Note: the PDK is modified. The flow below ran on ASAP7 with modified .lib files, in which the cells' delays, pin capacitances and power were randomly rescaled. The results are therefore not those of the original ASAP7. The other PDK files (.lef, .gds, wire RC) are unchanged.

## src/rtl/snoop_bus_arbiter_pkg.sv

```systemverilog
// Shared types for the snooping-bus arbiter.
// Bus operations and arbiter FSM states.
package snoop_bus_arbiter_pkg;

   typedef enum logic [1:0] {
      NOOP       = 2'd0,
      READ_MISS  = 2'd1,
      WRITE_MISS = 2'd2,
      INVALIDATE = 2'd3
   } bus_op_t;

   typedef enum logic [1:0] {
      IDLE = 2'd0,
      BUSY = 2'd1,
      ACK  = 2'd2
   } arb_state_t;

endpackage

```

## src/rtl/snoop_bus_arbiter_rr_pick.sv

```systemverilog
// Rotating-priority encoder.
// First eligible index at or after rr_ptr, wrapping.
module snoop_bus_arbiter_rr_pick #(
   parameter int NUM_CORES = 4,
   localparam int OWN_W = $clog2(NUM_CORES)
) (
   input  logic [NUM_CORES-1:0] eligible,
   input  logic [OWN_W-1:0]     rr_ptr,
   output logic                 found,
   output logic [OWN_W-1:0]     winner
);

   localparam logic [OWN_W:0] N_W = (OWN_W + 1)'(NUM_CORES);

   logic [OWN_W:0] sum;

   // Scan farthest offset first so the nearest eligible core wins.
   always_comb begin
      found  = 1'b0;
      winner = '0;
      sum    = '0;
      for (int k = NUM_CORES - 1; k >= 0; k--) begin
         sum = {1'b0, rr_ptr} + (OWN_W + 1)'(k);
         if (sum >= N_W) begin
            sum = sum - N_W;
         end
         if (eligible[sum[OWN_W-1:0]]) begin
            found  = 1'b1;
            winner = sum[OWN_W-1:0];
         end
      end
   end

endmodule

```

## src/rtl/snoop_bus_arbiter.sv

```systemverilog
// Snooping-bus master for NUM_CORES caches.
// Round-robin grant, one transaction at a time.
module snoop_bus_arbiter
   import snoop_bus_arbiter_pkg::*;
#(
   parameter int NUM_CORES = 4,
   parameter int ADDR_W    = 16,
   parameter int TIMEOUT   = 255,
   localparam int OWN_W    = $clog2(NUM_CORES)
) (
   input  logic                             clk,
   input  logic                             rst,
   input  logic [NUM_CORES-1:0]             req,
   input  bus_op_t [NUM_CORES-1:0]          req_op,
   input  logic [NUM_CORES-1:0][ADDR_W-1:0] req_addr,
   input  logic                             bus_done,
   output logic                             bus_valid,
   output bus_op_t                          bus_op,
   output logic [ADDR_W-1:0]                bus_addr,
   output logic [OWN_W-1:0]                 bus_owner,
   output logic [NUM_CORES-1:0]             ack,
   output logic                             timeout_err
);

   localparam int CNT_W = (TIMEOUT > 1) ? $clog2(TIMEOUT) : 1;
   localparam logic [CNT_W-1:0] CNT_LAST = CNT_W'(TIMEOUT - 1);

   arb_state_t           state;
   logic [NUM_CORES-1:0] eligible;
   logic [OWN_W-1:0]     rr_ptr;
   logic [OWN_W-1:0]     winner;
   logic                 found;
   logic [CNT_W-1:0]     wait_cnt;

   // NOOP requests are never candidates for the bus.
   always_comb begin
      eligible = '0;
      for (int i = 0; i < NUM_CORES; i++) begin
         eligible[i] = req[i] && (req_op[i] != NOOP);
      end
   end

   snoop_bus_arbiter_rr_pick #(
      .NUM_CORES(NUM_CORES)
   ) u_pick (
      .eligible(eligible),
      .rr_ptr  (rr_ptr),
      .found   (found),
      .winner  (winner)
   );

   // Grant, hold until done or timeout, then one ack cycle.
   always_ff @(posedge clk) begin
      if (rst) begin
         state       <= IDLE;
         bus_valid   <= 1'b0;
         bus_op      <= NOOP;
         bus_addr    <= '0;
         bus_owner   <= '0;
         ack         <= '0;
         rr_ptr      <= '0;
         wait_cnt    <= '0;
         timeout_err <= 1'b0;
      end else begin
         ack <= '0;
         unique case (state)
            IDLE: begin
               if (found) begin
                  bus_op    <= req_op[winner];
                  bus_addr  <= req_addr[winner];
                  bus_owner <= winner;
                  bus_valid <= 1'b1;
                  wait_cnt  <= '0;
                  rr_ptr    <= (winner == OWN_W'(NUM_CORES - 1)) ?
                               '0 : winner + 1'b1;
                  state     <= BUSY;
               end
            end
            BUSY: begin
               if (bus_done || (wait_cnt == CNT_LAST)) begin
                  ack       <= NUM_CORES'(1) << bus_owner;
                  bus_valid <= 1'b0;
                  if (!bus_done) begin
                     timeout_err <= 1'b1;
                  end
                  state <= ACK;
               end else begin
                  wait_cnt <= wait_cnt + 1'b1;
               end
            end
            ACK: begin
               state <= IDLE;
            end
            default: begin
               state <= IDLE;
            end
         endcase
      end
   end

endmodule
```

## config.mk

```make
export PLATFORM = asap7
export DESIGN_NAME = snoop_bus_arbiter
export DESIGN_NICKNAME = d
export VERILOG_FILES = /design/src/rtl/snoop_bus_arbiter_pkg.sv /design/src/rtl/snoop_bus_arbiter_rr_pick.sv /design/src/rtl/snoop_bus_arbiter.sv
export SDC_FILE = /design/constraint.sdc
export NUM_CORES = 1
export LEC_CHECK = 0
export BUFFER_PORTS_ARGS = -buffer_cell BUFx2_ASAP7_75t_R
export CORE_UTILIZATION = 36
export CORNER = TC
export DETAILED_ROUTE_END_ITERATION = 6
export PLACE_DENSITY = 0.6
export SYNTH_ARGS = -nofsm -noshare
export SYNTH_HDL_FRONTEND = slang
export SYNTH_SLANG_ARGS = --single-unit
export TC_NLDM_LIB_FILES = /design/modified/asap7sc7p5t_AO_RVT_TT_nldm_211120.lib /design/modified/asap7sc7p5t_INVBUF_RVT_TT_nldm_220122.lib /design/modified/asap7sc7p5t_OA_RVT_TT_nldm_211120.lib /design/modified/asap7sc7p5t_SIMPLE_RVT_TT_nldm_211120.lib /design/modified/asap7sc7p5t_SEQ_RVT_TT_nldm_220123.lib
```

## constraint.sdc

```tcl
# times in ps, capacitances in fF
create_clock -name clk -period 700 [get_ports clk]
set_clock_uncertainty 15 [all_clocks]
set_input_delay 175 -clock clk [delete_from_list [all_inputs] [get_ports clk]]
set_output_delay 175 -clock clk [all_outputs]
set_load 5 [all_outputs]
```

## asap7_excerpts/config.mk

```make
# Excerpt of asap7/config.mk
# A value set with ?= is a default, which the design's own settings replace.
export DONT_USE_CELLS          = *x1p*_ASAP7* *xp*_ASAP7*
export DONT_USE_CELLS          += SDF* ICG*
export PLACE_DENSITY ?= 0.60
export MIN_ROUTING_LAYER       ?= M2
export MIN_CLK_ROUTING_LAYER   ?= M4
export MAX_ROUTING_LAYER       ?= M7
```

## asap7_excerpts/tech.lef

```lef
# Excerpt of asap7/lef/asap7_tech_1x_201209.lef
LAYER M1
  TYPE ROUTING ;
  DIRECTION VERTICAL ;
  PITCH 0.036 ;
  WIDTH 0.018 ;
END M1
LAYER M2
  TYPE ROUTING ;
  DIRECTION HORIZONTAL ;
  WIDTH 0.018 ;
  PITCH 0.045 0.036 ;
END M2
LAYER M3
  TYPE ROUTING ;
  DIRECTION VERTICAL ;
  PITCH 0.036 ;
  WIDTH 0.018 ;
END M3
LAYER M4
  TYPE ROUTING ;
  DIRECTION HORIZONTAL ;
  PITCH 0.048 ;
  WIDTH 0.024 ;
END M4
LAYER M5
  TYPE ROUTING ;
  DIRECTION VERTICAL ;
  PITCH 0.048 ;
  WIDTH 0.024 ;
END M5
LAYER M6
  TYPE ROUTING ;
  DIRECTION HORIZONTAL ;
  PITCH 0.064 ;
  WIDTH 0.032 ;
END M6
LAYER M7
  TYPE ROUTING ;
  DIRECTION VERTICAL ;
  PITCH 0.064 ;
  WIDTH 0.032 ;
  TYPE ROUTING ;
  DIRECTION VERTICAL ;
END M7
# Excerpt of asap7/lef/asap7sc7p5t_28_R_1x_220121a.lef
SITE asap7sc7p5t
  CLASS CORE ;
  SIZE 0.054 BY 0.270 ;
END asap7sc7p5t
```

## asap7_excerpts/setRC.tcl

```tcl
# Excerpt of asap7/setRC.tcl
# kohm/um and fF/um, for estimates until the routed wires are extracted.
set_layer_rc -layer M2 -resistance 4.62311E-02 -capacitance 1.84542E-01
set_layer_rc -layer M3 -resistance 3.63251E-02 -capacitance 1.53955E-01
set_layer_rc -layer M4 -resistance 2.03083E-02 -capacitance 1.89434E-01
set_layer_rc -layer M5 -resistance 1.93005E-02 -capacitance 1.71593E-01
set_layer_rc -layer M6 -resistance 1.18619E-02 -capacitance 1.76146E-01
set_layer_rc -layer M7 -resistance 1.25311E-02 -capacitance 1.47030E-01
set_wire_rc -signal -resistance 3.23151E-02 -capacitance 1.73323E-01
set_wire_rc -clock -resistance 5.13971E-02 -capacitance 1.44549E-01
```

## asap7_excerpts/modified/cells.lib

```liberty
/* modified .lib (not the original values) */
/* An excerpt, not the whole library; the values are the modified ones that the flow read. Cells:
   for some kinds of gate, the type with the most instances after synthesis of run 1. Some cells of
   the worst setup path after synthesis of run 1 are included. Delay tables are given for some arcs
   of that path, cut to the rows and columns near its slews and loads. Of an arc's conditions, only
   those that set its delay on the path are kept. The other tables are samples, cut to their first
   index points. Units and nominal conditions, the same in each file, are given once. Everything
   else is left out. */
/* /design/modified/asap7sc7p5t_AO_RVT_TT_nldm_211120.lib (modified) */
library (asap7sc7p5t_AO_RVT_TT_nldm_211120) {
  delay_model : table_lookup;
  capacitive_load_unit (1,ff);
  leakage_power_unit : "1pW";
  time_unit : "1ps";
  voltage_unit : "1V";
  input_threshold_pct_fall : 50;
  input_threshold_pct_rise : 50;
  nom_voltage : 0.7;
  output_threshold_pct_fall : 50;
  output_threshold_pct_rise : 50;
  slew_lower_threshold_pct_fall : 10;
  slew_lower_threshold_pct_rise : 10;
  slew_upper_threshold_pct_fall : 90;
  slew_upper_threshold_pct_rise : 90;
  lu_table_template (delay_template_7x7_x1) {
    variable_1 : input_net_transition;
    variable_2 : total_output_net_capacitance;
  }
  power_lut_template (power_template_7x7_x1) {
    variable_1 : input_transition_time;
    variable_2 : total_output_net_capacitance;
  }
  cell (AO32x1_ASAP7_75t_R) {
    area : 0.11664;
    pin (Y) {
      direction : output;
      function : "(A1 * A2 * A3) + (B1 * B2)";
      max_capacitance : 46.08;
      timing () {
        related_pin : "B1";
        timing_sense : positive_unate;
        timing_type : combinational;
        when : "(A1 * A2 * !A3 * B2)";
        cell_rise (delay_template_7x7_x1) {
          index_1 ("40, 80");
          index_2 ("0.72, 1.44");
          values ( \
            "62.8461, 70.4484", \
            "77.4191, 85.2897" \
          );
        }
      }
    }
    pin (A1) {
      direction : input;
      capacitance : 0.462207;
      rise_capacitance : 0.45863;
      fall_capacitance : 0.462207;
    }
    pin (A2) {
      direction : input;
      capacitance : 0.383522;
      rise_capacitance : 0.383522;
      fall_capacitance : 0.380127;
    }
    pin (A3) {
      direction : input;
      capacitance : 0.428101;
      rise_capacitance : 0.428101;
      fall_capacitance : 0.424167;
    }
    pin (B1) {
      direction : input;
      capacitance : 0.407607;
      rise_capacitance : 0.407607;
      fall_capacitance : 0.407594;
    }
    pin (B2) {
      direction : input;
      capacitance : 0.369042;
      rise_capacitance : 0.369042;
      fall_capacitance : 0.363836;
    }
  }
  cell (AOI21x1_ASAP7_75t_R) {
    area : 0.11664;
    leakage_power () {
      value : 83.7929;
    }
    pin (Y) {
      direction : output;
      function : "(!A1 * !B) + (!A2 * !B)";
      max_capacitance : 23.04;
      internal_power () {
        related_pin : "B";
        when : "(!A1 * !A2)";
        rise_power (power_template_7x7_x1) {
          index_1 ("5, 10");
          index_2 ("0.36, 0.72");
          values ( \
            "0.296779, 0.301397", \
            "0.290057, 0.295801" \
          );
        }
      }
    }
    pin (A1) {
      direction : input;
      capacitance : 1.02352;
      rise_capacitance : 1.01092;
      fall_capacitance : 1.02352;
    }
    pin (A2) {
      direction : input;
      capacitance : 0.886226;
      rise_capacitance : 0.886226;
      fall_capacitance : 0.885468;
    }
    pin (B) {
      direction : input;
      capacitance : 1.04362;
      rise_capacitance : 1.04362;
      fall_capacitance : 1.04181;
    }
  }
}
/* /design/modified/asap7sc7p5t_INVBUF_RVT_TT_nldm_220122.lib (modified) */
library (asap7sc7p5t_INVBUF_RVT_TT_nldm_211120) {
  lu_table_template (delay_template_7x7_x1) {
    variable_1 : input_net_transition;
    variable_2 : total_output_net_capacitance;
  }
  cell (BUFx2_ASAP7_75t_R) {
    area : 0.0729;
    leakage_power () {
      value : 109.141;
    }
    pin (Y) {
      direction : output;
      function : "A";
      max_capacitance : 92.16;
      timing () {
        related_pin : "A";
        timing_sense : positive_unate;
        timing_type : combinational;
        cell_rise (delay_template_7x7_x1) {
          index_1 ("10, 20, 40");
          index_2 ("1.44, 2.88, 5.76");
          values ( \
            "28.9754, 34.0016, 43.4228", \
            "33.9778, 39.038, 48.2487", \
            "42.2725, 47.4912, 56.798" \
          );
        }
      }
    }
    pin (A) {
      direction : input;
      capacitance : 0.427423;
      rise_capacitance : 0.427423;
      fall_capacitance : 0.427384;
    }
  }
  cell (BUFx3_ASAP7_75t_R) {
    area : 0.08748;
    pin (Y) {
      direction : output;
      function : "A";
      max_capacitance : 92.16;
      timing () {
        related_pin : "A";
        timing_sense : positive_unate;
        timing_type : combinational;
        cell_rise (delay_template_7x7_x1) {
          index_1 ("40, 80");
          index_2 ("2.88, 5.76, 11.52");
          values ( \
            "42.9456, 49.4641, 61.5488", \
            "53.9449, 60.5239, 72.6179" \
          );
        }
      }
    }
    pin (A) {
      direction : input;
      capacitance : 0.503672;
      rise_capacitance : 0.503672;
      fall_capacitance : 0.503653;
    }
  }
  cell (INVx1_ASAP7_75t_R) {
    area : 0.04374;
    leakage_power () {
      value : 30.1837;
    }
    pin (Y) {
      direction : output;
      function : "!A";
      max_capacitance : 46.08;
      timing () {
        related_pin : "A";
        timing_sense : negative_unate;
        timing_type : combinational;
        cell_rise (delay_template_7x7_x1) {
          index_1 ("5, 10");
          index_2 ("0.72, 1.44, 2.88");
          values ( \
            "14.2287, 20.273, 32.0855", \
            "17.9207, 23.9288, 35.6646" \
          );
        }
      }
    }
    pin (A) {
      direction : input;
      capacitance : 0.750113;
      rise_capacitance : 0.750113;
      fall_capacitance : 0.749773;
    }
  }
}
/* /design/modified/asap7sc7p5t_OA_RVT_TT_nldm_211120.lib (modified) */
library (asap7sc7p5t_OA_RVT_TT_nldm_211120) {
  lu_table_template (delay_template_7x7_x1) {
    variable_1 : input_net_transition;
    variable_2 : total_output_net_capacitance;
  }
  cell (OA211x2_ASAP7_75t_R) {
    area : 0.11664;
    leakage_power () {
      value : 71.3007;
    }
    pin (Y) {
      direction : output;
      function : "(A1 * B * C) + (A2 * B * C)";
      max_capacitance : 92.16;
    }
    pin (A1) {
      direction : input;
      capacitance : 0.414878;
      rise_capacitance : 0.410655;
      fall_capacitance : 0.414878;
    }
    pin (A2) {
      direction : input;
      capacitance : 0.439372;
      rise_capacitance : 0.439153;
      fall_capacitance : 0.439372;
    }
    pin (B) {
      direction : input;
      capacitance : 0.33474;
      rise_capacitance : 0.33474;
      fall_capacitance : 0.329417;
    }
    pin (C) {
      direction : input;
      capacitance : 0.343786;
      rise_capacitance : 0.343786;
      fall_capacitance : 0.336478;
    }
  }
  cell (OA21x2_ASAP7_75t_R) {
    area : 0.10206;
    pin (Y) {
      direction : output;
      function : "(A1 * B) + (A2 * B)";
      max_capacitance : 92.16;
      timing () {
        related_pin : "A1";
        timing_sense : positive_unate;
        timing_type : combinational;
        cell_fall (delay_template_7x7_x1) {
          index_1 ("5, 10");
          index_2 ("1.44, 2.88, 5.76");
          values ( \
            "39.8447, 45.6672, 55.2461", \
            "41.9451, 47.7513, 57.3446" \
          );
        }
      }
    }
    pin (A1) {
      direction : input;
      capacitance : 0.471481;
      rise_capacitance : 0.465073;
      fall_capacitance : 0.471481;
    }
    pin (A2) {
      direction : input;
      capacitance : 0.497157;
      rise_capacitance : 0.496335;
      fall_capacitance : 0.497157;
    }
    pin (B) {
      direction : input;
      capacitance : 0.486756;
      rise_capacitance : 0.486756;
      fall_capacitance : 0.480344;
    }
  }
}
/* /design/modified/asap7sc7p5t_SIMPLE_RVT_TT_nldm_211120.lib (modified) */
library (asap7sc7p5t_SIMPLE_RVT_TT_nldm_211120) {
  lu_table_template (delay_template_7x7_x1) {
    variable_1 : input_net_transition;
    variable_2 : total_output_net_capacitance;
  }
  power_lut_template (power_template_7x7_x1) {
    variable_1 : input_transition_time;
    variable_2 : total_output_net_capacitance;
  }
  cell (AND2x2_ASAP7_75t_R) {
    area : 0.08748;
    leakage_power () {
      value : 83.8802;
    }
    pin (Y) {
      direction : output;
      function : "(A * B)";
      max_capacitance : 92.16;
      timing () {
        related_pin : "B";
        timing_sense : positive_unate;
        timing_type : combinational;
        cell_rise (delay_template_7x7_x1) {
          index_1 ("20, 40, 80, 160");
          index_2 ("2.88, 5.76");
          values ( \
            "51.1875, 62.8223", \
            "60.776, 72.5448", \
            "73.3183, 85.1771", \
            "90.0872, 102.023" \
          );
        }
      }
    }
    pin (A) {
      direction : input;
      capacitance : 0.531659;
      rise_capacitance : 0.531659;
      fall_capacitance : 0.517113;
    }
    pin (B) {
      direction : input;
      capacitance : 0.578954;
      rise_capacitance : 0.578627;
      fall_capacitance : 0.578954;
    }
  }
  cell (NAND2x1_ASAP7_75t_R) {
    area : 0.08748;
    leakage_power () {
      value : 53.8289;
    }
    pin (Y) {
      direction : output;
      function : "(!A) + (!B)";
      max_capacitance : 46.08;
      timing () {
        related_pin : "B";
        timing_sense : negative_unate;
        timing_type : combinational;
        cell_rise (delay_template_7x7_x1) {
          index_1 ("40, 80, 160");
          index_2 ("1.44, 2.88, 5.76");
          values ( \
            "27.465, 36.4612, 51.0158", \
            "37.4497, 49.6369, 68.1766", \
            "51.5955, 68.3473, 94.0857" \
          );
        }
      }
      internal_power () {
        related_pin : "B";
        rise_power (power_template_7x7_x1) {
          index_1 ("5, 10, 20");
          index_2 ("0.72, 1.44, 2.88");
          values ( \
            "0.12991, 0.135077, 0.139263", \
            "0.124799, 0.128848, 0.133531", \
            "0.119743, 0.122824, 0.12749" \
          );
        }
      }
    }
    pin (A) {
      direction : input;
      capacitance : 0.881263;
      rise_capacitance : 0.881263;
      fall_capacitance : 0.849034;
    }
    pin (B) {
      direction : input;
      capacitance : 0.881395;
      rise_capacitance : 0.88007;
      fall_capacitance : 0.881395;
    }
  }
  cell (NOR2x1_ASAP7_75t_R) {
    area : 0.08748;
    leakage_power () {
      value : 43.4933;
    }
    pin (Y) {
      direction : output;
      function : "(!A * !B)";
      max_capacitance : 46.08;
      timing () {
        related_pin : "A";
        timing_sense : negative_unate;
        timing_type : combinational;
        cell_rise (delay_template_7x7_x1) {
          index_1 ("5, 10");
          index_2 ("0.72, 1.44, 2.88");
          values ( \
            "17.0929, 22.2601, 32.4394", \
            "19.8621, 25.07, 35.3023" \
          );
        }
      }
    }
    pin (A) {
      direction : input;
      capacitance : 0.86117;
      rise_capacitance : 0.828819;
      fall_capacitance : 0.86117;
    }
    pin (B) {
      direction : input;
      capacitance : 0.874775;
      rise_capacitance : 0.874775;
      fall_capacitance : 0.872651;
    }
  }
  cell (OR4x1_ASAP7_75t_R) {
    area : 0.10206;
    leakage_power () {
      value : 51.5196;
    }
    pin (Y) {
      direction : output;
      function : "(A) + (B) + (C) + (D)";
      max_capacitance : 46.08;
      timing () {
        related_pin : "B";
        timing_sense : positive_unate;
        timing_type : combinational;
        cell_fall (delay_template_7x7_x1) {
          index_1 ("20, 40, 80");
          index_2 ("1.44, 2.88, 5.76");
          values ( \
            "66.5667, 77.1178, 94.7902", \
            "73.9698, 84.5856, 102.238", \
            "85.8587, 96.7834, 114.931" \
          );
        }
      }
    }
    pin (A) {
      direction : input;
      capacitance : 0.637907;
      rise_capacitance : 0.637907;
      fall_capacitance : 0.633973;
    }
    pin (B) {
      direction : input;
      capacitance : 0.590485;
      rise_capacitance : 0.578949;
      fall_capacitance : 0.590485;
    }
    pin (C) {
      direction : input;
      capacitance : 0.586121;
      rise_capacitance : 0.574621;
      fall_capacitance : 0.586121;
    }
    pin (D) {
      direction : input;
      capacitance : 0.606938;
      rise_capacitance : 0.593627;
      fall_capacitance : 0.606938;
    }
  }
  cell (XOR2x2_ASAP7_75t_R) {
    area : 0.16038;
    leakage_power () {
      value : 177.078;
    }
    pin (Y) {
      direction : output;
      function : "(A * !B) + (!A * B)";
      max_capacitance : 92.16;
      timing () {
        related_pin : "A";
        timing_sense : positive_unate;
        timing_type : combinational;
        when : "!B";
        cell_rise (delay_template_7x7_x1) {
          index_1 ("5, 10, 20");
          index_2 ("1.44, 2.88");
          values ( \
            "43.227, 50.5581", \
            "45.4907, 52.8168", \
            "49.688, 56.98" \
          );
        }
      }
    }
    pin (A) {
      direction : input;
      capacitance : 0.773503;
      rise_capacitance : 0.704883;
      fall_capacitance : 0.773503;
    }
    pin (B) {
      direction : input;
      capacitance : 0.816506;
      rise_capacitance : 0.816506;
      fall_capacitance : 0.810043;
    }
  }
}
/* /design/modified/asap7sc7p5t_SEQ_RVT_TT_nldm_220123.lib (modified) */
library (asap7sc7p5t_SEQ_RVT_TT_nldm_220123) {
  lu_table_template (delay_template_7x7) {
    variable_1 : input_net_transition;
    variable_2 : total_output_net_capacitance;
  }
  power_lut_template (passive_power_template_7x1) {
    variable_1 : input_transition_time;
  }
  cell (DFFHQNx1_ASAP7_75t_R) {
    area : 0.2916;
    leakage_power () {
      value : 126.355;
    }
    pin (QN) {
      direction : output;
      function : "IQN";
      max_capacitance : 46.08;
      timing () {
        related_pin : "CLK";
        timing_sense : non_unate;
        timing_type : rising_edge;
        cell_rise (delay_template_7x7) {
          index_1 ("5, 10");
          index_2 ("0.72, 1.44");
          values ( \
            "90.0204, 99.3763", \
            "93.3337, 102.7" \
          );
        }
      }
    }
    pin (CLK) {
      direction : input;
      capacitance : 0.498473;
      rise_capacitance : 0.49819;
      fall_capacitance : 0.498473;
      internal_power () {
        when : "(!D * !QN)";
        fall_power (passive_power_template_7x1) {
          index_1 ("5, 10, 20");
          values ( \
            "0.671389, 0.667374, 0.660472" \
          );
        }
      }
    }
    pin (D) {
      direction : input;
      capacitance : 0.586763;
      rise_capacitance : 0.586763;
      fall_capacitance : 0.583491;
    }
    ff (IQN,IQNN) {
      clocked_on : "CLK";
      next_state : "!D";
    }
  }
}
```

# results with the modified .lib
# ---- The excerpt's cells in the synthesized netlist of run 1
# lib_cell count total_area_um2
set synth_cells_by_type {}
lappend synth_cells_by_type {INVx1 43 1.881}
lappend synth_cells_by_type {DFFHQNx1 38 11.081}
lappend synth_cells_by_type {NAND2x1 36 3.149}
lappend synth_cells_by_type {AOI21x1 29 3.383}
lappend synth_cells_by_type {AND2x2 26 2.274}
lappend synth_cells_by_type {BUFx2 14 1.021}
lappend synth_cells_by_type {OA211x2 9 1.050}
lappend synth_cells_by_type {OR4x1 7 0.714}
lappend synth_cells_by_type {BUFx3 7 0.612}
lappend synth_cells_by_type {OA21x2 5 0.510}
lappend synth_cells_by_type {NOR2x1 5 0.437}
lappend synth_cells_by_type {AO32x1 4 0.467}
lappend synth_cells_by_type {XOR2x2 3 0.481}
lappend synth_cells_by_type {{other types (15)} 73 8.413}
lappend synth_cells_by_type {{all cells} 299 35.473}

# ---- Cell delays on the worst setup path before layout of run 1
# OpenSTA, ideal clock, no wires.
dict set report synth_path_start {
  path_kind {input -> register}
  input_arrival_ps 175.0
}
# lib_cell pins edge_in_out input_transition_ps fanout output_load_fF cell_delay_ps
set synth_path_arcs {}
lappend synth_path_arcs {OA21x2 {A1 -> Y} {fall -> fall} 0.0 5 3.10 44.3}
lappend synth_path_arcs {OR4x1 {B -> Y} {fall -> fall} 28.3 5 3.62 84.7}
lappend synth_path_arcs {NAND2x1 {B -> Y} {fall -> rise} 53.5 7 4.07 47.5}
lappend synth_path_arcs {BUFx3 {A -> Y} {rise -> rise} 58.3 10 8.10 59.4}
lappend synth_path_arcs {AND2x2 {B -> Y} {rise -> rise} 44.0 7 3.95 66.4}
lappend synth_path_arcs {AO32x1 {B1 -> Y} {rise -> rise} 44.4 1 0.43 61.3}
lappend synth_path_arcs {BUFx2 {A -> Y} {rise -> rise} 26.4 1 0.59 33.6}
dict set report synth_path_end {
  arrival_ps 572.3
  t_required_ps 646.0
  path_slack_ps 73.7
}

# results with the modified .lib
==> results of run 1 <==
==> kinds of logic (layout without fill, tap and decap cells) <==
group	Yosys count	after routing	share of synthesized area [%]
simple gates	98	98	25.2
buf+inv	64	166	9.91
xor+xnor	4	4	1.81
compound gates	95	95	31.9
flops	38	38	31.2
==> registers in the layout, summed over array words and instances (netlist names) <==
signal / cells
bus_addr: 16
ack: 4
timeout_err: 1
rr_ptr: 2
bus_valid: 1
bus_op: 2
bus_owner: 2
state: 2
wait_cnt: 8
==> per-layer routing <==
metal	up-vias	track usage, %	routed length [µm]
M3	176	13.9	370
M1	1222	-	-
M6	0	0	0
M4	57	4.60	100
M7	-	0	0
M5	0	2.46	50
M2	1428	14.5	296
==> Yosys cell counts, types with 4 or more instances <==
cell type / count
BUFx3: 7
OA211x2: 9
INVx1: 43
OR4x1: 7
AND2x2: 26
NOR2x1: 5
OA21x2: 5
AO221x1: 10
AO32x1: 4
BUFx2: 14
OR3x1: 6
OAI21x1: 6
AOI221x1: 5
AOI21x1: 29
NAND2x1: 36
DFFHQNx1: 38
AO21x1: 22
AND3x1: 10
==> power by group through the flow <==
| stage | logic [W] | clock network, W | registers, W |
|---|---|---|---|
| after floorplan | 0.0000721 | 0 | 0.0000970 |
| after global placement | 0.0000913 | 0 | 0.0000981 |
| after detailed placement | 0.0000918 | 0 | 0.0000980 |
| after CTS | 0.0000919 | 0.0000551 | 0.0000947 |
| after global routing | 0.0000964 | 0.0000570 | 0.0000953 |
| final | 0.0000909 | 0.0000547 | 0.0000947 |
==> worst max-delay path by stage <==
stage / slack, ps / startpoint / end
finish: 68 / rr_ptr[1] / bus_addr[10]
global route: 35 / rr_ptr[1] / bus_addr[10]
CTS: 65 / rr_ptr[1] / bus_addr[10]
detailed placement: 1 / req_op[0] / bus_addr[15]
global placement: 16 / req_op[2] / bus_addr[1]
floorplan: 74 / req_op[1] / bus_addr[14]
==> cell type report <==
type                    instances  area (µm²)
clock buffers                   8        1.44
multi-input cells             197        20.9
well taps                      72        2.10
repair buffers                115        8.72
fillers                       546        50.0
flip-flops and latches         38        11.1
inverters                      43        1.88
==> worst max-delay path: cells and delay by family, from the launching register on <==
family,cells,cell delay [ps]
compound gates,3,182
flops,1,143
buf+inv,2,171
simple gates,2,87
==> per-stage QoR <==
step                power [W]  setup slack, ps
floorplan            0.000169             73.7
global placement     0.000189             15.8
detailed placement   0.000190             1.32
CTS                  0.000242             65.2
global route         0.000249             34.7
finish               0.000240             68.0
==> run metrics, run 1 <==
status=completed; critical path cell sequence=INVx1 -> AO32x1 -> OR3x1 -> BUFx3 -> NAND2x1 -> AO221x1 -> AOI21x1; drc violations=0; Pint=0.000159 W; number of gates resized after cts=0; maximum capacitance violations=0; Clock Latency Late Sink=85 ps; DR iter-0 viols=18; cell depth of the worst hold path=1; max-slew violation count=0; Initial Utilization=between 30% and 40%; Sw Pwr=between 0.00008 and 0.00009 W; Final Util=48.0%; Initial DRT Pass Iterations=4; pwr dens=5210 nW/µm²; Leakage=between 20 and 25 nW; final setup fails=0; Final Non-Filler Cells=473; Top FF cell, synth=DFFHQNx1; Post-synth ARST share=0%; most frequent cells in the layout=109 x BUFx2, 43 x INVx1, 38 x DFFHQNx1; CP peak stage delay=about 140 ps; Seq pwr share=between 30% and 40%; share of the clock period used by the worst path=90.3%; RR Endpoint=bus_addr[10]; gr usage total=~7.2%; Hold Startpoint=bus_addr[13]; Worst slew margin=between 30% and 40%; # diodes=0; GPL Wtd Cong=between 0.5 and 0.6; num rows=36; CTS tree=done; Req. time, crit path=approximately 740 ps; post-route antenna net violation count=0; Post-CTS Setup Bufs=0; CP endpoint kind=flop; Hold Path Sink=bus_addr[13]; P&R area growth vs syn=30.0%; first-pass GRT wire length=roughly 1300 µm; worst vdd rail ir drop=1470 µV; CTS Sinks=38; crit path time final=632 ps; Die X=11.9 µm; flop2flop setup slack=around 68 ps; DIE AREA=around 140 µm²; core area=approximately 96 µm²; Fin Setup TNS=0 ps; clk buf depth=2; Overflow after GRT=0; Die H=roughly 12 µm; final wirelength=between 800 and 900 µm; syn nets=~380; Clock Pin Slew Worst Setup and Hold Paths=59 ps; CP startpoint kind=flop; vias in the first global route=approximately 2900; Synth Instances=around 300; finished layout cell area=46.1 µm²; Synth top area share=between 30 and 40%; commonest non-fill, non-tap cell in the layout=BUFx2; combinational power share=a little under two fifths; Achievable Freq=about 1600 MHz; post-synth top area cell=DFFHQNx1; reg2reg start=rr_ptr[1]; Syn Area/Cell=0.119 µm²; post-synthesis sequential area ratio=between 30% and 40%; Synth area leaders=DFFHQNx1 31%, AOI21x1 9.5%, NAND2x1 8.9%; largest net degree at the start of global routing=27; switching part of the total power=between 30 and 40%; RSZ-0062 raised after global routing=false; crit path DAT=674 ps; Boundary Pins=105; Nets=between 400 and 500; Post-CTS Hold Fix Bufs=0; DP HPWL=679 µm; vias per inst=between 6 and 7; Num CTS Buffers=5; wire per inst=1.73 µm; clock share of power=a little under a quarter; dpl cell area=44.7 µm²; worst-path fanout max=22; IO Port Bufs=approximately 100; flops & latches, synth=38; DR vias=between 2000 and 3000; R2R depth=7; share of cells above drive strength 1=a little over two fifths; slowest CP cell=DFFHQNx1; final hold violation count=0; Min-Delay Path Class=flop to flop; CTS root buffer=BUFx2; Mapped Area=between 30 and 40 µm²; slew at the pin with the worst max-slew slack=203 ps; worst setup path class=flop to flop; placed instance count=approximately 470; number of distinct library cells after synthesis=28; Fin Hold WS=about 92 ps; Syn. warnings=1; # H-tree levels=2
Note: power is estimated with default switching activity, not from simulation.
==> run 2, diff against run 1 <==
--- a/config.mk
+++ b/config.mk
@@ -9,4 +9,6 @@
 export CORE_UTILIZATION = 36
 export CORNER = TC
+export CTS_BUF_LIST = BUFx4_ASAP7_75t_R BUFx8_ASAP7_75t_R
+export CTS_CLUSTER_DIAMETER = 5
 export DETAILED_ROUTE_END_ITERATION = 6
 export PLACE_DENSITY = 0.6
--- a/constraint.sdc
+++ b/constraint.sdc
@@ -4,3 +4,3 @@
 set_input_delay 175 -clock clk [delete_from_list [all_inputs] [get_ports clk]]
 set_output_delay 175 -clock clk [all_outputs]
-set_load 5 [all_outputs]
+set_load 2 [all_outputs]
# results with the modified .lib
==> run 2 against run 1 <==
Final area down 1.6%. Critical path depth unchanged. Core utilization down 0.77 points. Sequential power about the same. Combinational power down 8.5%. Register-to-register slack better by 7 ps. Power down 12%. Clock-buffer cell count down 3. Fmax up 1.0%. Cell count unchanged. Largest power group unchanged. Highest routed layer unchanged.
==> run metrics, run 2 (synthesized netlist as in run 1, its figures left out) <==
P&R area growth vs syn=27.9%; Top Family by Delay on Critical Path=compound AO/OA/AOI/OAI gates; post-route antenna net violation count=0; largest registers=bus_addr: 16 flops, wait_cnt: 8 flops, ack: 4 flops; clock share of power=between 10% and 20%; final wirelength=approximately 820 µm; Buf+Inv Stages, Crit Path=2; finished layout cell area=45.4 µm²; worst setup path class=flop to flop; Sw Pwr=between 0.00007 and 0.00008 W; Pint=roughly 0.00014 W; DP HPWL=between 600 and 700 µm; Nets=between 400 and 500; Req. time, crit path=between 700 and 800 ps; GPL Wtd Cong=0.567; DR iter-0 viols=24; final hold violation count=0; Min-Delay Path Class=flop to flop; gr usage total=7.21%; CP endpoint kind=flop; Initial DRT Pass Iterations=4; CP startpoint kind=flop; M4 wire len=around 95 µm; CTS Sinks=38; Clock Pin Slew Worst Setup and Hold Paths=~37 ps; Overflow after GRT=0; # H-tree levels=2; worst vdd rail ir drop=1300 µV; M2 Wirelength=around 300 µm; Largest register FFs=16; status=completed; vias per inst=6.10; # diodes=0; slew at the pin with the worst max-slew slack=203 ps; drc violations=0; num rows=36; Clock Latency Late Sink=87 ps; Fin Setup TNS=0 ps; CTS root buffer=BUFx4; max-slew violation count=0; DIE AREA=~140 µm²; vias in the first global route=2923; largest net degree at the start of global routing=27; wire per inst=approximately 1.7 µm; number of gates resized after cts=0; switching part of the total power=34.8%; Worst slew margin=between 30% and 40%; dpl cell area=44.7 µm²; crit path DAT=670 ps; DR vias=2886; clk buf depth=2; worst-path fanout max=22; combinational power share=a little under 40%; most flop-heavy register=bus_addr; RSZ-0062 raised after global routing=false; Die H=about 12 µm; Post-CTS Setup Bufs=0; first-pass GRT wire length=~1300 µm; crit path time final=roughly 630 ps; final setup fails=0; IO Port Bufs=roughly 100; slowest CP cell=DFFHQNx1; M3 WL=369 µm; Boundary Pins=105; Seq pwr share=44.7%; Achievable Freq=roughly 1600 MHz; CP peak stage delay=between 100 and 150 ps; CTS tree=done; Final Non-Filler Cells=between 400 and 500; maximum capacitance violations=0; share of cells above drive strength 1=a little over two fifths; share of the clock period used by the worst path=roughly nine tenths; Final Util=between 40% and 50%; placed instance count=approximately 470; Initial Utilization=a little under two fifths; Leakage=about 23 nW; pwr dens=between 4000 and 5000 nW/µm²; Num CTS Buffers=5; critical path cell sequence=INVx1 -> AO32x1 -> OR3x1 -> BUFx3 -> NAND2x1 -> AO221x1 -> AOI21x1; core area=96.1 µm²; Post-CTS Hold Fix Bufs=0; Die X=approximately 12 µm; most frequent cells in the layout=104 x BUFx2, 44 x INVx1, 38 x DFFHQNx1; commonest non-fill, non-tap cell in the layout=BUFx2
run 2: metal layers:
| metal | share of wire, % | up-vias | track usage [%] |
|---|---|---|---|
| M1 | - | 1222 | - |
| M2 | 37 | 1437 | 14.5 |
| M3 | 45 | 169 | 13.9 |
| M4 | 12 | 58 | 4.54 |
| M5 | 6.4 | 0 | 2.46 |
| M6 | 0 | 0 | 0 |
| M7 | 0 | - | 0 |
run 2: power by group through the flow:
stage | Sequential, W | Combinational, W | Clock, W
floorplan | 0.0000970 | 0.0000644 | 0
global placement | 0.0000981 | 0.0000835 | 0
detailed placement | 0.0000980 | 0.0000839 | 0
CTS | 0.0000947 | 0.0000840 | 0.0000346
global route | 0.0000952 | 0.0000885 | 0.0000362
finish | 0.0000947 | 0.0000832 | 0.0000338
run 2: through the flow:
step	total power, W	setup slack, ps	hold slack, ps
2_1_floorplan	0.000161	74.8	87.3
3_3_place_gp	0.000182	15.8	94.6
3_5_place_dp	0.000182	1.32	95.8
4_1_cts	0.000213	73.3	94.6
5_1_grt	0.000220	43.3	99.4
6_report	0.000212	74.5	94.5
run 2: worst paths after layout:
check | from | endpoint | slack (ps) | cells past startpoint
min | bus_addr[13] | bus_addr[13] | 95 | 1
max | rr_ptr[1] | bus_addr[10] | 74 | 7
max reg2reg | rr_ptr[1] | bus_addr[10] | 74 | 7
min reg2reg | bus_addr[13] | bus_addr[13] | 95 | 1
run 2: area by class of cell:
class                   instances  area [µm²]
clock buffers                   5       0.510
multi-input cells             197        20.9
fillers                       549        50.7
inverters                      43        1.88
repair buffers                115        8.72
flip-flops and latches         38        11.1
clock inverters                 3       0.190
well taps                      72        2.10
==> run 3, diff against run 2 <==
MAX_ROUTING_LAYER = M5   (was unset)
# results with the modified .lib
==> run 3 against run 2 <==
Non-clock buffer count fell by 1. Via count up 1.5%. Fmax is 0.40% higher. Sequential share of layout area up 0.11 points. Critical path type unchanged. Critical endpoint is now bus_addr[1].
==> run metrics, run 3 (synthesized netlist as in run 1, its figures left out) <==
placed instance count=around 460; final setup margin=a little under 80 ps; DR iter-0 viols=60; Top Family by Delay on Critical Path=compound AO/OA/AOI/OAI gates; slowest CP cell=DFFHQNx1; Leakage=22.7 nW; vias in the first global route=approximately 2900; dpl cell area=~44 µm²; share of cells above drive strength 1=around 43%; largest registers=bus_addr: 16 flops, wait_cnt: 8 flops, ack: 4 flops; Post-CTS Setup Bufs=0; Post-CTS Hold Fix Bufs=0; Multi-input gate area=about 21 µm²; Achievable Freq=1610 MHz; final hold violation count=0; CTS Sinks=38; gr usage total=a little under a tenth; pwr dens=between 4000 and 5000 nW/µm²; crit path time final=623 ps; DR vias=between 2000 and 3000; Fill cells=approximately 550; final setup fails=0; worst setup path class=flop to flop; GPL Wtd Cong=0.617; crit path DAT=roughly 670 ps; most frequent cells in the layout=104 x BUFx2, 44 x INVx1, 38 x DFFHQNx1; Req. time, crit path=~740 ps; most flop-heavy register=bus_addr; # diodes=0; clk buf depth=2; slew at the pin with the worst max-slew slack=193 ps; Nets=478; Boundary Pins=105; Fin Setup TNS=0 ps; flop2flop setup slack=77 ps; worst-path fanout max=22; Initial Utilization=a little under two fifths; CTS tree=done; Final Non-Filler Cells=approximately 470; largest net degree at the start of global routing=27; Num CTS Buffers=5; drc violations=0; DP HPWL=~690 µm; Pwr Total=0.000211 W; Die X=around 12 µm; Hold Path Sink=bus_addr[13]; max-slew violation count=0; worst vdd rail ir drop=roughly 1200 µV; vias per inst=about 6.2; # H-tree levels=2; Worst slew margin=approximately two fifths; finished layout cell area=approximately 45 µm²; first-pass GRT wire length=around 1300 µm; FF+latch area=around 11 µm²; Initial DRT Pass Iterations=6; CP startpoint kind=flop; CTS root buffer=BUFx4; critical path cell sequence=INVx1 -> AO32x1 -> OR3x1 -> BUFx3 -> NAND2x1 -> AO221x1 -> AOI21x1; DIE AREA=142 µm²; wire per inst=1.76 µm; Buf+Inv Stages, Crit Path=2; Overflow after GRT=0; CP endpoint kind=flop; RR Endpoint=bus_addr[1]; cell depth of the worst hold path=1; core area=between 90 and 100 µm²; Largest register FFs=16; IO Port Bufs=between 100 and 150; reg2reg start=rr_ptr[1]; share of the clock period used by the worst path=between 80 and 90%; post-route antenna net violation count=0; Clock Latency Late Sink=around 87 ps; number of gates resized after cts=0; maximum capacitance violations=0; Die H=11.9 µm; commonest non-fill, non-tap cell in the layout=BUFx2; P&R area growth vs syn=27.3%; Min-Delay Path Class=flop to flop; RSZ-0062 raised after global routing=false; CP peak stage delay=132 ps; final wirelength=829 µm; num rows=36; Clock Pin Slew Worst Setup and Hold Paths=about 38 ps; pre-CTS WS=between 30 and 40 ps; Hold Startpoint=bus_addr[13]; R2R depth=7; status=completed
## run 3: stage by stage
| step | util [%] | hold WS [ps] |
|---|---|---|
| 6_report | 47.0 | 95.3 |
| 5_1_grt | 47.0 | 97.5 |
| 4_1_cts | 47.0 | 93.8 |
| 3_5_place_dp | 46.3 | 95.2 |
| 3_3_place_gp | 46.3 | 95.4 |
| 2_1_floorplan | - | 87.3 |
## run 3: metal layers
layer  global-route usage, %  vias up  wire length (µm)
M7                         -        -                 0
M6                         -        0                 0
M5                      2.25        0                49
M4                      4.22       52                96
M3                      14.2      174               371
M2                      15.1     1483               311
M1                         -     1220                 -
## run 3: area by class of cell
cell class	count	share of cell area (%)
clock inverter	3	0.420
timing repair buffer	114	18.9
multi-input combinational	197	46.2
inverter	43	4.17
tap	72	4.65
clock buffer	5	1.13
sequential	38	24.5
## run 3: worst max path at each step
stage / depth (start not counted) / from / slack, ps / end
2_1_floorplan: 7 / req_op[1] / 75 / bus_addr[14]
3_3_place_gp: 8 / req_op[0] / 31 / bus_addr[1]
3_5_place_dp: 8 / req_op[0] / 30 / bus_addr[1]
4_1_cts: 7 / rr_ptr[1] / 77 / bus_addr[1]
5_1_grt: 7 / rr_ptr[1] / 53 / bus_addr[1]
6_report: 7 / rr_ptr[1] / 77 / bus_addr[1]
## run 3: worst reg2reg max path, delay by kind of cell (launching register included)
family / cells / stage delay [ps]
compound gates: 3 / 182
buf+inv: 2 / 170
flops: 1 / 132
simple gates: 2 / 94
## run 3: report_power, final
group          switching (W)  leakage (nW)  internal [W]
Combinational      0.0000456          17.4     0.0000373
Sequential        0.00000545          4.68     0.0000891
Clock              0.0000227         0.583     0.0000111
Total              0.0000738          22.7      0.000138
